--- src/rtl/pipe_ctrl_pkg.sv ---
// Shared pipeline-control definitions: FSM state encodings and control bundles.
// Used by pipe_hazard_ctrl, hazard_detect and the datapath pipeline registers.
// Optional feature macro consumed by the top: PIPE_PERF_CNT_EN (stall counter).
package pipe_ctrl_pkg;

  // FSM state encodings (plain constants so legacy datapath code can compare them)
  typedef logic [1:0] state_t;
  localparam state_t ST_RUN      = 2'd0;
  localparam state_t ST_MEM_WAIT = 2'd1;
  localparam state_t ST_DRAIN    = 2'd2;
  localparam state_t ST_HALTED   = 2'd3;

  // Architectural zero register never produces a hazard
  localparam logic [4:0] REG_ZERO = 5'd0;

  // Control bundle driven into the PC and pipeline registers
  typedef struct packed {
    logic pc_write;
    logic if_id_write;
    logic if_id_flush;
    logic id_ex_bubble;
    logic ex_mem_hold;
    logic mem_wb_bubble;
  } ctrl_t;

  // Free-running pipeline, no events
  localparam ctrl_t CTRL_RUN       = '{1'b1, 1'b1, 1'b0, 1'b0, 1'b0, 1'b0};
  // Frozen pipeline (reset / halted)
  localparam ctrl_t CTRL_STALLED   = '{1'b0, 1'b0, 1'b0, 1'b1, 1'b0, 1'b1};
  // Data memory not ready: hold EX/MEM, feed bubbles into WB
  localparam ctrl_t CTRL_MEM_STALL = '{1'b0, 1'b0, 1'b0, 1'b0, 1'b1, 1'b1};

endpackage

--- src/rtl/pipe_hazard_ctrl_hazard_detect.sv ---
// hazard_detect: combinational load-use compare between the ID sources and the EX load.
// Ports: id_rs_i/id_rt_i + uses flags (ID reader), ex_mem_read_i/ex_write_reg_i (EX load),
//        load_use_o (ID must wait one cycle for the load data).
module hazard_detect
  import pipe_ctrl_pkg::*;
(
  input  logic [4:0] id_rs_i,
  input  logic [4:0] id_rt_i,
  input  logic       id_uses_rs_i,
  input  logic       id_uses_rt_i,
  input  logic       ex_mem_read_i,
  input  logic [4:0] ex_write_reg_i,
  output logic       load_use_o
);

  logic rs_hit;
  logic rt_hit;

  assign rs_hit     = id_uses_rs_i && (id_rs_i == ex_write_reg_i);
  assign rt_hit     = id_uses_rt_i && (id_rt_i == ex_write_reg_i);
  assign load_use_o = ex_mem_read_i && (ex_write_reg_i != REG_ZERO) && (rs_hit || rt_hit);

endmodule

--- src/rtl/pipe_hazard_ctrl.sv ---
// pipe_hazard_ctrl: stall/flush controller for the 5-stage pipeline (FSM RUN/MEM_WAIT/DRAIN/HALTED).
// Ports: hazard sources from ID/EX/MEM, dmem handshake, halt request; drives PC/IF-ID/ID-EX/
//        EX-MEM/MEM-WB enables, dmem_req, mem_err pulse, halted flag, stall counter (PIPE_PERF_CNT_EN).
module pipe_hazard_ctrl
  import pipe_ctrl_pkg::*;
#(
  parameter int MEM_TIMEOUT  = 255,
  parameter int DRAIN_CYCLES = 4,
  parameter int TO_W         = 8
) (
  input  logic        clk,
  input  logic        rst,
  input  logic [4:0]  i_ID_rs,
  input  logic [4:0]  i_ID_rt,
  input  logic        i_ID_UsesRs,
  input  logic        i_ID_UsesRt,
  input  logic        i_EX_MemRead,
  input  logic [4:0]  i_EX_WriteReg,
  input  logic        i_EX_BranchTaken,
  input  logic        i_MEM_MemRead,
  input  logic        i_MEM_MemWrite,
  input  logic        i_dmem_ready,
  input  logic        i_halt_req,
  output logic        o_PCWrite,
  output logic        o_IF_ID_Write,
  output logic        o_IF_ID_Flush,
  output logic        o_ID_EX_Bubble,
  output logic        o_EX_MEM_Hold,
  output logic        o_MEM_WB_Bubble,
  output logic        o_dmem_req,
  output logic        o_mem_err,
  output logic        o_halted,
  output logic [31:0] o_stall_cycles
);

  localparam int DR_W = (DRAIN_CYCLES > 1) ? $clog2(DRAIN_CYCLES) : 1;

  state_t          state_q, state_d;
  logic [TO_W-1:0] to_cnt_q, to_cnt_d;
  logic [DR_W-1:0] dr_cnt_q, dr_cnt_d;

  logic  load_use;
  logic  mem_access;
  logic  timeout;
  logic  mem_stall;
  ctrl_t ctrl_evt;
  ctrl_t ctrl;
  logic  dmem_req;
  logic  mem_err;
  logic  halted;

  hazard_detect u_hazard_detect (
    .id_rs_i        (i_ID_rs),
    .id_rt_i        (i_ID_rt),
    .id_uses_rs_i   (i_ID_UsesRs),
    .id_uses_rt_i   (i_ID_UsesRt),
    .ex_mem_read_i  (i_EX_MemRead),
    .ex_write_reg_i (i_EX_WriteReg),
    .load_use_o     (load_use)
  );

  assign mem_access = i_MEM_MemRead | i_MEM_MemWrite;

  // The timeout fires on the MEM_TIMEOUT-th wait cycle counted by to_cnt
  // (counter value MEM_TIMEOUT-1 before its increment). RUN never times out:
  // its first stall cycle just enters MEM_WAIT with a fresh counter.
  assign timeout   = (state_q != ST_RUN) && (to_cnt_q == TO_W'(MEM_TIMEOUT - 1));
  assign mem_stall = mem_access && !i_dmem_ready && !timeout;

  // Branch / load-use priority used whenever no memory stall is active.
  always_comb begin
    ctrl_evt = CTRL_RUN;
    if (i_EX_BranchTaken) begin
      ctrl_evt.if_id_flush  = 1'b1;
      ctrl_evt.id_ex_bubble = 1'b1;
    end else if (load_use) begin
      ctrl_evt.pc_write     = 1'b0;
      ctrl_evt.if_id_write  = 1'b0;
      ctrl_evt.id_ex_bubble = 1'b1;
    end
  end

  always_comb begin
    state_d  = state_q;
    to_cnt_d = to_cnt_q;
    dr_cnt_d = dr_cnt_q;
    ctrl     = CTRL_RUN;
    dmem_req = 1'b0;
    mem_err  = 1'b0;
    halted   = 1'b0;

    case (state_q)
      ST_RUN: begin
        dmem_req = mem_access;
        if (mem_stall) begin
          ctrl    = CTRL_MEM_STALL;
          state_d = ST_MEM_WAIT;
        end else begin
          ctrl = ctrl_evt;
          if (i_halt_req) state_d = ST_DRAIN;
        end
      end

      ST_MEM_WAIT: begin
        dmem_req = mem_access;
        if (mem_stall) begin
          ctrl     = CTRL_MEM_STALL;
          to_cnt_d = to_cnt_q + TO_W'(1);
        end else begin
          // Release cycle: a branch held at the EX input is acted on now
          ctrl    = ctrl_evt;
          mem_err = mem_access && !i_dmem_ready;
          state_d = i_halt_req ? ST_DRAIN : ST_RUN;
        end
      end

      ST_DRAIN: begin
        dmem_req = mem_access;
        if (mem_stall) begin
          // Drain count pauses while memory holds the back end
          ctrl     = CTRL_MEM_STALL;
          to_cnt_d = to_cnt_q + TO_W'(1);
        end else if (load_use && !i_EX_BranchTaken) begin
          // Keep the dependent ID instruction alive; drain count pauses
          ctrl     = ctrl_evt;
          mem_err  = mem_access && !i_dmem_ready;
          to_cnt_d = '0;
        end else begin
          ctrl              = CTRL_RUN;
          ctrl.pc_write     = 1'b0;
          ctrl.if_id_flush  = 1'b1;
          ctrl.id_ex_bubble = i_EX_BranchTaken;
          mem_err           = mem_access && !i_dmem_ready;
          to_cnt_d          = '0;
          if (dr_cnt_q == DR_W'(DRAIN_CYCLES - 1)) begin
            state_d = ST_HALTED;
          end else begin
            dr_cnt_d = dr_cnt_q + DR_W'(1);
          end
        end
      end

      default: begin // ST_HALTED
        ctrl   = CTRL_STALLED;
        halted = 1'b1;
        if (!i_halt_req) state_d = ST_RUN;
      end
    endcase

    // Both counters restart on every state change
    if (state_d != state_q) begin
      to_cnt_d = '0;
      dr_cnt_d = '0;
    end

    if (rst) begin
      ctrl     = CTRL_STALLED;
      dmem_req = 1'b0;
      mem_err  = 1'b0;
      halted   = 1'b0;
    end
  end

  always_ff @(posedge clk) begin
    if (rst) begin
      state_q  <= ST_RUN;
      to_cnt_q <= '0;
      dr_cnt_q <= '0;
    end else begin
      state_q  <= state_d;
      to_cnt_q <= to_cnt_d;
      dr_cnt_q <= dr_cnt_d;
    end
  end

  assign o_PCWrite       = ctrl.pc_write;
  assign o_IF_ID_Write   = ctrl.if_id_write;
  assign o_IF_ID_Flush   = ctrl.if_id_flush;
  assign o_ID_EX_Bubble  = ctrl.id_ex_bubble;
  assign o_EX_MEM_Hold   = ctrl.ex_mem_hold;
  assign o_MEM_WB_Bubble = ctrl.mem_wb_bubble;
  assign o_dmem_req      = dmem_req;
  assign o_mem_err       = mem_err;
  assign o_halted        = halted;

`ifdef PIPE_PERF_CNT_EN
  logic [31:0] stall_cnt_q, stall_cnt_d;

  always_comb begin
    stall_cnt_d = stall_cnt_q;
    if (!ctrl.pc_write && (state_q != ST_HALTED) && (stall_cnt_q != 32'hFFFF_FFFF)) begin
      stall_cnt_d = stall_cnt_q + 32'd1;
    end
  end

  always_ff @(posedge clk) begin
    if (rst) stall_cnt_q <= '0;
    else     stall_cnt_q <= stall_cnt_d;
  end

  assign o_stall_cycles = stall_cnt_q;
`else
  assign o_stall_cycles = 32'd0;
`endif

endmodule

--- config.mk ---
export PLATFORM = ihp-sg13g2
export DESIGN_NAME = pipe_hazard_ctrl
export DESIGN_NICKNAME = d
export VERILOG_FILES = /design/src/rtl/pipe_ctrl_pkg.sv /design/src/rtl/pipe_hazard_ctrl_hazard_detect.sv /design/src/rtl/pipe_hazard_ctrl.sv
export SDC_FILE = /design/constraint.sdc
export NUM_CORES = 1
export LEC_CHECK = 0
export ABC_CLOCK_PERIOD_IN_PS = 3000
export BUFFER_PORTS_ARGS = -buffer_cell sg13g2_buf_2
export CELL_PAD_IN_SITES_DETAIL_PLACEMENT = 0
export CELL_PAD_IN_SITES_GLOBAL_PLACEMENT = 2
export CORE_MARGIN = 20
export CORE_UTILIZATION = 28
export CTS_BUF_LIST = sg13g2_buf_2 sg13g2_buf_4 sg13g2_buf_8
export DETAILED_ROUTE_END_ITERATION = 6
export MAX_ROUTING_LAYER = Metal4
export PLACE_DENSITY = 0.92
export SETUP_SLACK_MARGIN = 0.5
export SLEW_MARGIN = 20
export SYNTH_ARGS = -nofsm -noshare
export SYNTH_HDL_FRONTEND = slang
export SYNTH_SLANG_ARGS = --single-unit
--- constraint.sdc ---
create_clock -name clk -period 3 [get_ports clk]
set_clock_uncertainty 0.2 [all_clocks]
set_input_delay 0.6 -clock clk [delete_from_list [all_inputs] [get_ports clk]]
set_output_delay 0.6 -clock clk [all_outputs]
set_load 0.01 [all_outputs]
==> flow_summary_export.csv, run 1 <==
group,metric,value,unit
status,status,"finished clean",
synthesis,synth_area_leaders,"dfrbpq_1 30%, buf_1 13%, xnor2_1 6.7%",
timing,layout_setup_ws,0.691,ns
hold_path,worstHoldStart,"dr_cnt_q[1]",
synthesis,synth_top_area_share,30.3,%
final_layout,layout.nets,225,
synthesis,synth_comb_area_leader,"simple AND/OR/NAND/NOR gates",
global_routing,grt_pass1_vias,998,
synthesis,syn-cell-area,0.00194,mm²
timing,max_freq,433,MHz
worst_setup_path,critPathArrivalTime,1.51,ns
hold_path,worst_hold_path.endpoint,"dr_cnt_q[1]",
synthesis,yosys.area.top_type,"dfrbpq_1",
synthesis,ys_seq_area_share,30.3,%
floorplan,core,0.00659,mm²
placed_design,dpl.hpwl,3810,µm
placed_design,port_buffers,33,
final_layout,fill_cells,457,
worst_setup_path,r2r-start,"state_q[1]",
global_routing,grt_pass1_wl,6480,µm
drt,drt-initial-drc-count,31,
clock_network,clk_pin_slew,0.05,ns
floorplan,die_height,123,µm
final_layout,multiInputGateArea,0.00102,mm²
final_layout,area_growth,19.1,%
floorplan,tap-cell-count,0,
timing,drv_fanout,0,
drt,first_pass_iters,4,
floorplan,rows,21,
drt,num_vias,931,
timing,worst_slew_pin_slew,0.384,ns
drt,final_antenna_net_count,0,
drt,route.metal4.wl,15,µm
synthesis,yosys.area_share.xor_xnor,12.7,%
drt,vias_per_cell,4.70,
clock_network,tritoncts,"built",
clock_network,clockBufferDepth,2,
timing,period_needed,2.31,ns
worst_setup_path,setup.worst_path.start_class,"primary input",
clock_network,htreeDepth,1,
timing,rsz0062_at_grt,"no",
drt,routed-wl-metal3,1720,µm
timing,setup_viol,0,
synthesis,syn_inst,155,
global_routing,grt-ovfl-total,0,
clock_network,post-cts-setup-buffers,0,
worst_setup_path,r2r_end,"to_cnt_q[7]",
global_routing,track_usage,5.28,%
drt,wl_metal2,2590,µm
synthesis,yosys.area_share.simple,29.0,%
placed_design,pre_cts_ws,0.682,ns
placed_design,gp_congestion,0.638,
worst_setup_path,critical-path-slowest-cell,"nor3_2",
worst_setup_path,reg2reg_slack,1.44,ns
floorplan,fp.dieW,123,µm
drt,totalWireLength,4330,µm
synthesis,syn_avg_cell_area,12.5,µm²
final_layout,n_antenna_cell,0,
timing,slew_viol_final,0,
worst_setup_path,worstSetupPathType,"in2out",
floorplan,ios,66,
synthesis,synth_mux_area_share,0.935,%
hold_path,hp-class,"reg2reg",
clock_network,holdBufCountCts,0,
synthesis,yosysWarnings,1,
worst_setup_path,cp_cell_sequence,"buf_2 -> xor2_1 -> nor4_1 -> a22oi_1 -> nor3_2 -> nor4_1 -> buf_2",
worst_setup_path,crit_fanout,7,
clock_network,cts_buffers,3,
power_and_ir_drop,p_per_area,155,mW/mm²
synthesis,synth_ff_type,"dfrbpq_1",
synthesis,ys_ff_latch,12,
timing,hold_viol_final,0,
power_and_ir_drop,ir_drop,0.735,mV
final_layout,drive_gt1_share,20.2,%
hold_path,hold_path_depth,2,
final_layout,seq_area,588,µm²
floorplan,dieArea,0.0152,mm²
worst_setup_path,critPathMaxStageDelay,0.22,ns
run,maxCapViolCount,0,
clock_network,cts.repair.resized,0,
clock_network,clock_latency,0.17,ns
synthesis,synth_compound_area_share,9.91,%
synthesis,synth_cell_types,32,
timing,fin_setup_tns,0,ns
clock_network,cts_sinks,12,
worst_setup_path,critical_path_required,2.20,ns
timing,slew-limit-headroom,84.7,%
floorplan,start_util,29.4,%
drt,wl_per_cell,21.9,µm
clock_network,cts_root_buf,"buf_4",
worst_setup_path,ff2ff_path_depth,6,
global_routing,grt_start_max_net_pins,9,
drt,drc,0,
global_routing,antenna_found_initial,0,
worst_setup_path,critPathCaptureType,"primary output",
power_and_ir_drop,p_leak,270,nW
timing,min_period_over_period,77.0,%
worst max-delay path, delay by kind of cell:
kind / cells / cell delay, ns
and+or+nand+nor: 3 / 0.47
xor gates and xnor gates: 1 / 0.10
buffers and inverters: 2 / 0.18
AOI/OAI and AO/OA: 1 / 0.16
layout make-up:
class / instances / share of cell area [%]
repair buffers: 34 / 13.3
tie cells: 44 / 13.8
multi-input cells: 99 / 44.1
clock buffers: 3 / 1.89
flip-flops and latches: 12 / 25.5
inverters: 6 / 1.41
cells in the mapped netlist (2+ instances only):
| cell type | count |
|---|---|
| nand2_1 | 9 |
| or3_1 | 3 |
| nand2b_1 | 2 |
| nand3_1 | 5 |
| a21oi_1 | 5 |
| xor2_1 | 8 |
| buf_1 | 34 |
| o21ai_1 | 12 |
| nor4_1 | 5 |
| nor2_1 | 17 |
| dfrbpq_1 | 12 |
| nor3_1 | 6 |
| nand4_1 | 2 |
| and2_1 | 3 |
| inv_1 | 6 |
| xnor2_1 | 9 |
| or2_1 | 2 |
how the worst max path moves through the flow:
stage,start,to,slack (ns),cells after the start
2_1_floorplan,i_EX_WriteReg[4],o_PCWrite,0.94,5
3_3_place_gp,i_EX_WriteReg[4],o_PCWrite,0.69,7
3_5_place_dp,i_EX_WriteReg[1],o_PCWrite,0.68,7
4_1_cts,i_EX_WriteReg[1],o_PCWrite,0.68,7
5_1_grt,i_EX_WriteReg[1],o_PCWrite,0.57,7
6_report,i_EX_WriteReg[1],o_PCWrite,0.69,7
cell families (layout without fill, tap and decap cells):
family	after synthesis	count (layout)
muxes	1	1
DFF	12	12
and+or+nand+nor	61	61
buffers and inverters	42	43
xor gates and xnor gates	17	17
AOI/OAI and AO/OA	20	20
other	2	44
power by group:
group | internal, W | total, W | switching, W
sequential | 0.000219 | 0.000221 | 0.00000215
clock | 0.0000368 | 0.0000710 | 0.0000340
combinational | 0.0000262 | 0.0000649 | 0.0000386
sequential cells by signal, indices dropped and copies added (netlist names):
register,cells
dr_cnt_q,2
to_cnt_q,8
state_q,2
routing by layer:
layer | up-vias | track usage [%] | share of wire, %
Metal5 | - | - | 0
Metal4 | 0 | 0 | 0.35
Metal3 | 6 | 5.43 | 40
Metal2 | 392 | 10.4 | 60
Metal1 | 533 | - | -
cell usage in the layout, fill, tap and decap left out, types with 2 or more instances in the layout:
cell type,n
nand2b_1,2
dfrbpq_1,12
buf_4,3
a21oi_1,5
o21ai_1,12
nor3_1,6
tielo,32
inv_1,6
or2_1,2
or3_1,3
nor4_1,5
nor2_1,17
tiehi,12
nand3_1,5
buf_2,33
xor2_1,8
xnor2_1,9
nand4_1,2
and2_1,3
nand2_1,9
metrics by stage:
stage | hold slack (ns) | util, % | std cells | power (W) | instance area [µm²]
4_1_cts | 0.122 | 35.0 | 198 | 0.000356 | 2310
3_5_place_dp | 0.108 | 34.4 | 195 | 0.000286 | 2270
6_report | 0.125 | 35.0 | 198 | 0.000357 | 2310
3_3_place_gp | 0.119 | 34.4 | 195 | 0.000287 | 2270
2_1_floorplan | 0.0870 | - | 197 | 0.000273 | 2240
5_1_grt | 0.151 | 35.0 | 198 | 0.000371 | 2310
Power figures use the tool's default switching activity.
==> run 2: changes to the inputs <==
--- a/config.mk
+++ b/config.mk
@@ -5,16 +5,16 @@
 export SDC_FILE = /design/constraint.sdc
 export NUM_CORES = 1
 export LEC_CHECK = 0
-export ABC_CLOCK_PERIOD_IN_PS = 3000
+export ABC_CLOCK_PERIOD_IN_PS = 2300
 export BUFFER_PORTS_ARGS = -buffer_cell sg13g2_buf_2
 export CELL_PAD_IN_SITES_DETAIL_PLACEMENT = 0
 export CELL_PAD_IN_SITES_GLOBAL_PLACEMENT = 2
 export CORE_MARGIN = 20
-export CORE_UTILIZATION = 28
+export CORE_UTILIZATION = 26
 export CTS_BUF_LIST = sg13g2_buf_2 sg13g2_buf_4 sg13g2_buf_8
 export DETAILED_ROUTE_END_ITERATION = 6
 export MAX_ROUTING_LAYER = Metal4
-export PLACE_DENSITY = 0.92
+export PLACE_DENSITY = 0.87
 export SETUP_SLACK_MARGIN = 0.5
 export SLEW_MARGIN = 20
 export SYNTH_ARGS = -nofsm -noshare
==> constraint.sdc (replaced) <==
create_clock -name clk -period 2.3 [get_ports clk]
set_clock_uncertainty 0.2 [all_clocks]
set_input_delay 0.46 -clock clk [delete_from_list [all_inputs] [get_ports clk]]
set_output_delay 0.46 -clock clk [all_outputs]
set_load 0.01 [all_outputs]
==> run 2 against run 1 <==
Against the previous run: final cell count up 3.0%; global-route usage down 0.16 points; core utilization down 0.48 points; design area up 6.9%.
==> flow_summary_export.csv, run 2 (same netlist as run 1, synthesis figures left out) <==
group,metric,value,unit
global_routing,track_usage,5.12,%
floorplan,start_util,27.1,%
floorplan,core,0.00715,mm²
final_layout,multiInputGateArea,0.00106,mm²
final_layout,area_growth,27.3,%
power_and_ir_drop,p_total,0.000475,W
hold_path,hold_path_depth,2,
worst_setup_path,cp_cell_sequence,"buf_8 -> xor2_1 -> nor4_2 -> a22oi_1 -> o21ai_1 -> a21o_1 -> buf_2",
clock_network,cts_root_buf,"buf_4",
clock_network,clockBufferDepth,2,
final_layout,final_util,34.6,%
worst_setup_path,reg2reg_slack,0.74,ns
run,maxCapViolCount,0,
drt,route.metal4.wl,33,µm
final_layout,layout.nets,231,
worst_setup_path,critical-path-slowest-cell,"nor4_2",
worst_setup_path,critPathMaxStageDelay,0.15,ns
timing,setup_viol,0,
drt,first_pass_iters,4,
hold_path,worst_hold_path.endpoint,"to_cnt_q[7]",
worst_setup_path,r2r_end,"dr_cnt_q[1]",
drt,wl_per_cell,22.2,µm
power_and_ir_drop,p_per_area,192,mW/mm²
floorplan,dieArea,0.0160,mm²
timing,drv_fanout,0,
clock_network,htreeDepth,1,
global_routing,grt-ovfl-total,0,
global_routing,grt_pass1_wl,6350,µm
hold_path,hp-class,"reg2reg",
timing,max_freq,529,MHz
clock_network,clk_pin_slew,0.04,ns
timing,worst_slew_pin_slew,0.396,ns
drt,drc,0,
drt,num_vias,1011,
floorplan,fp.dieW,126,µm
placed_design,port_buffers,33,
placed_design,dpl.hpwl,3820,µm
timing,rsz0062_at_grt,"yes",
worst_setup_path,critical_path_required,1.64,ns
timing,slew_viol_final,0,
final_layout,reg_top3,"to_cnt_q (8), dr_cnt_q (2), state_q (2)",
worst_setup_path,ff2ff_path_depth,8,
drt,vias_per_cell,4.96,
global_routing,antenna_found_initial,0,
final_layout,final_cell_mix,"32 x tielo, 32 x buf_2, 15 x nor2_1",
drt,wl_metal2,2590,µm
final_layout,fill_cells,481,
global_routing,grt_pass1_vias,1006,
clock_network,clock_latency,0.17,ns
timing,hold_viol_final,0,
timing,min_period_over_period,82.1,%
status,status,"finished clean",
drt,drt-initial-drc-count,18,
drt,totalWireLength,4530,µm
timing,period_needed,1.89,ns
drt,routed-wl-metal3,1900,µm
placed_design,gp_congestion,0.642,
clock_network,holdBufCountCts,0,
worst_setup_path,critPathArrivalTime,1.23,ns
worst_setup_path,r2r-start,"to_cnt_q[6]",
hold_path,worstHoldStart,"to_cnt_q[7]",
final_layout,largest_reg_flops,8,
final_layout,n_antenna_cell,0,
floorplan,tap-cell-count,0,
global_routing,grt_start_max_net_pins,9,
power_and_ir_drop,ir_drop,1.04,mV
final_layout,seq_area,595,µm²
timing,slew-limit-headroom,84.2,%
timing,fin_setup_tns,0,ns
final_layout,top_register,"to_cnt_q",
clock_network,cts_sinks,12,
floorplan,ios,66,
drt,dr.max_layer_used,"Metal4",
power_and_ir_drop,p_leak,299,nW
drt,final_antenna_net_count,0,
worst_setup_path,setup.worst_path.start_class,"primary input",
worst_setup_path,critPathCaptureType,"primary output",
floorplan,rows,22,
final_layout,drive_gt1_share,25.0,%
worst_setup_path,crit_fanout,3,
clock_network,tritoncts,"built",
worst_setup_path,worstSetupPathType,"in2out",
floorplan,die_height,126,µm
clock_network,cts_buffers,3,
## run 2: how the worst max path moves through the flow
stage / endpoint / slack (ns) / depth (start not counted) / start
after floorplan: o_PCWrite / 0.52 / 5 / i_EX_WriteReg[4]
final: o_ID_EX_Bubble / 0.41 / 7 / i_EX_WriteReg[3]
after CTS: o_ID_EX_Bubble / 0.41 / 7 / i_ID_rs[3]
after global routing: o_ID_EX_Bubble / 0.34 / 7 / i_EX_WriteReg[1]
after detailed placement: o_PCWrite / 0.27 / 7 / i_EX_WriteReg[4]
after global placement: o_PCWrite / 0.27 / 7 / i_EX_WriteReg[4]
## run 2: worst max-delay path: cells and delay by family
kind,cells,cell delay (ns)
buffers and inverters,2,0.15
xor gates and xnor gates,1,0.11
AOI/OAI and AO/OA,3,0.37
and+or+nand+nor,1,0.15
## run 2: cell type report
| cell class | instances | share of cell area (%) |
|---|---|---|
| Sequential cell | 12 | 24.1 |
| Inverter | 6 | 1.32 |
| Timing Repair Buffer | 40 | 17.0 |
| Tie cell | 44 | 12.9 |
| Multi-Input combinational cell | 99 | 42.9 |
| Clock buffer | 3 | 1.76 |
## run 2: where the power goes
part           total [W]  switching [W]  internal [W]
combinational  0.0000957      0.0000535     0.0000422
clock          0.0000905      0.0000423     0.0000480
sequential      0.000289     0.00000309      0.000286
total           0.000475      0.0000989      0.000376
## run 2: per-layer routing
metal   up-vias  track usage, %
Metal5        -               -
Metal4        0               0
Metal3       12            5.64
Metal2      453            9.54
Metal1      546               -
## run 2: timing repair
item | CTS | global route
gates cloned | 0 | 0
setup buffers | 3 | 3
pin swaps | 12 | 7
resized for setup | 5 | 10
endpoints found under the setup margin | 5 | 7
## run 2: per-stage QoR
| step | hold WS (ns) | std cells | setup slack (ns) | area, µm² |
|---|---|---|---|---|
| detailed placement | 0.111 | 195 | 0.268 | 2270 |
| global route | 0.137 | 204 | 0.340 | 2470 |
| global placement | 0.113 | 195 | 0.273 | 2270 |
| CTS | 0.124 | 201 | 0.408 | 2400 |
| finish | 0.124 | 204 | 0.411 | 2470 |
| floorplan | 0.0870 | 197 | 0.523 | 2240 |
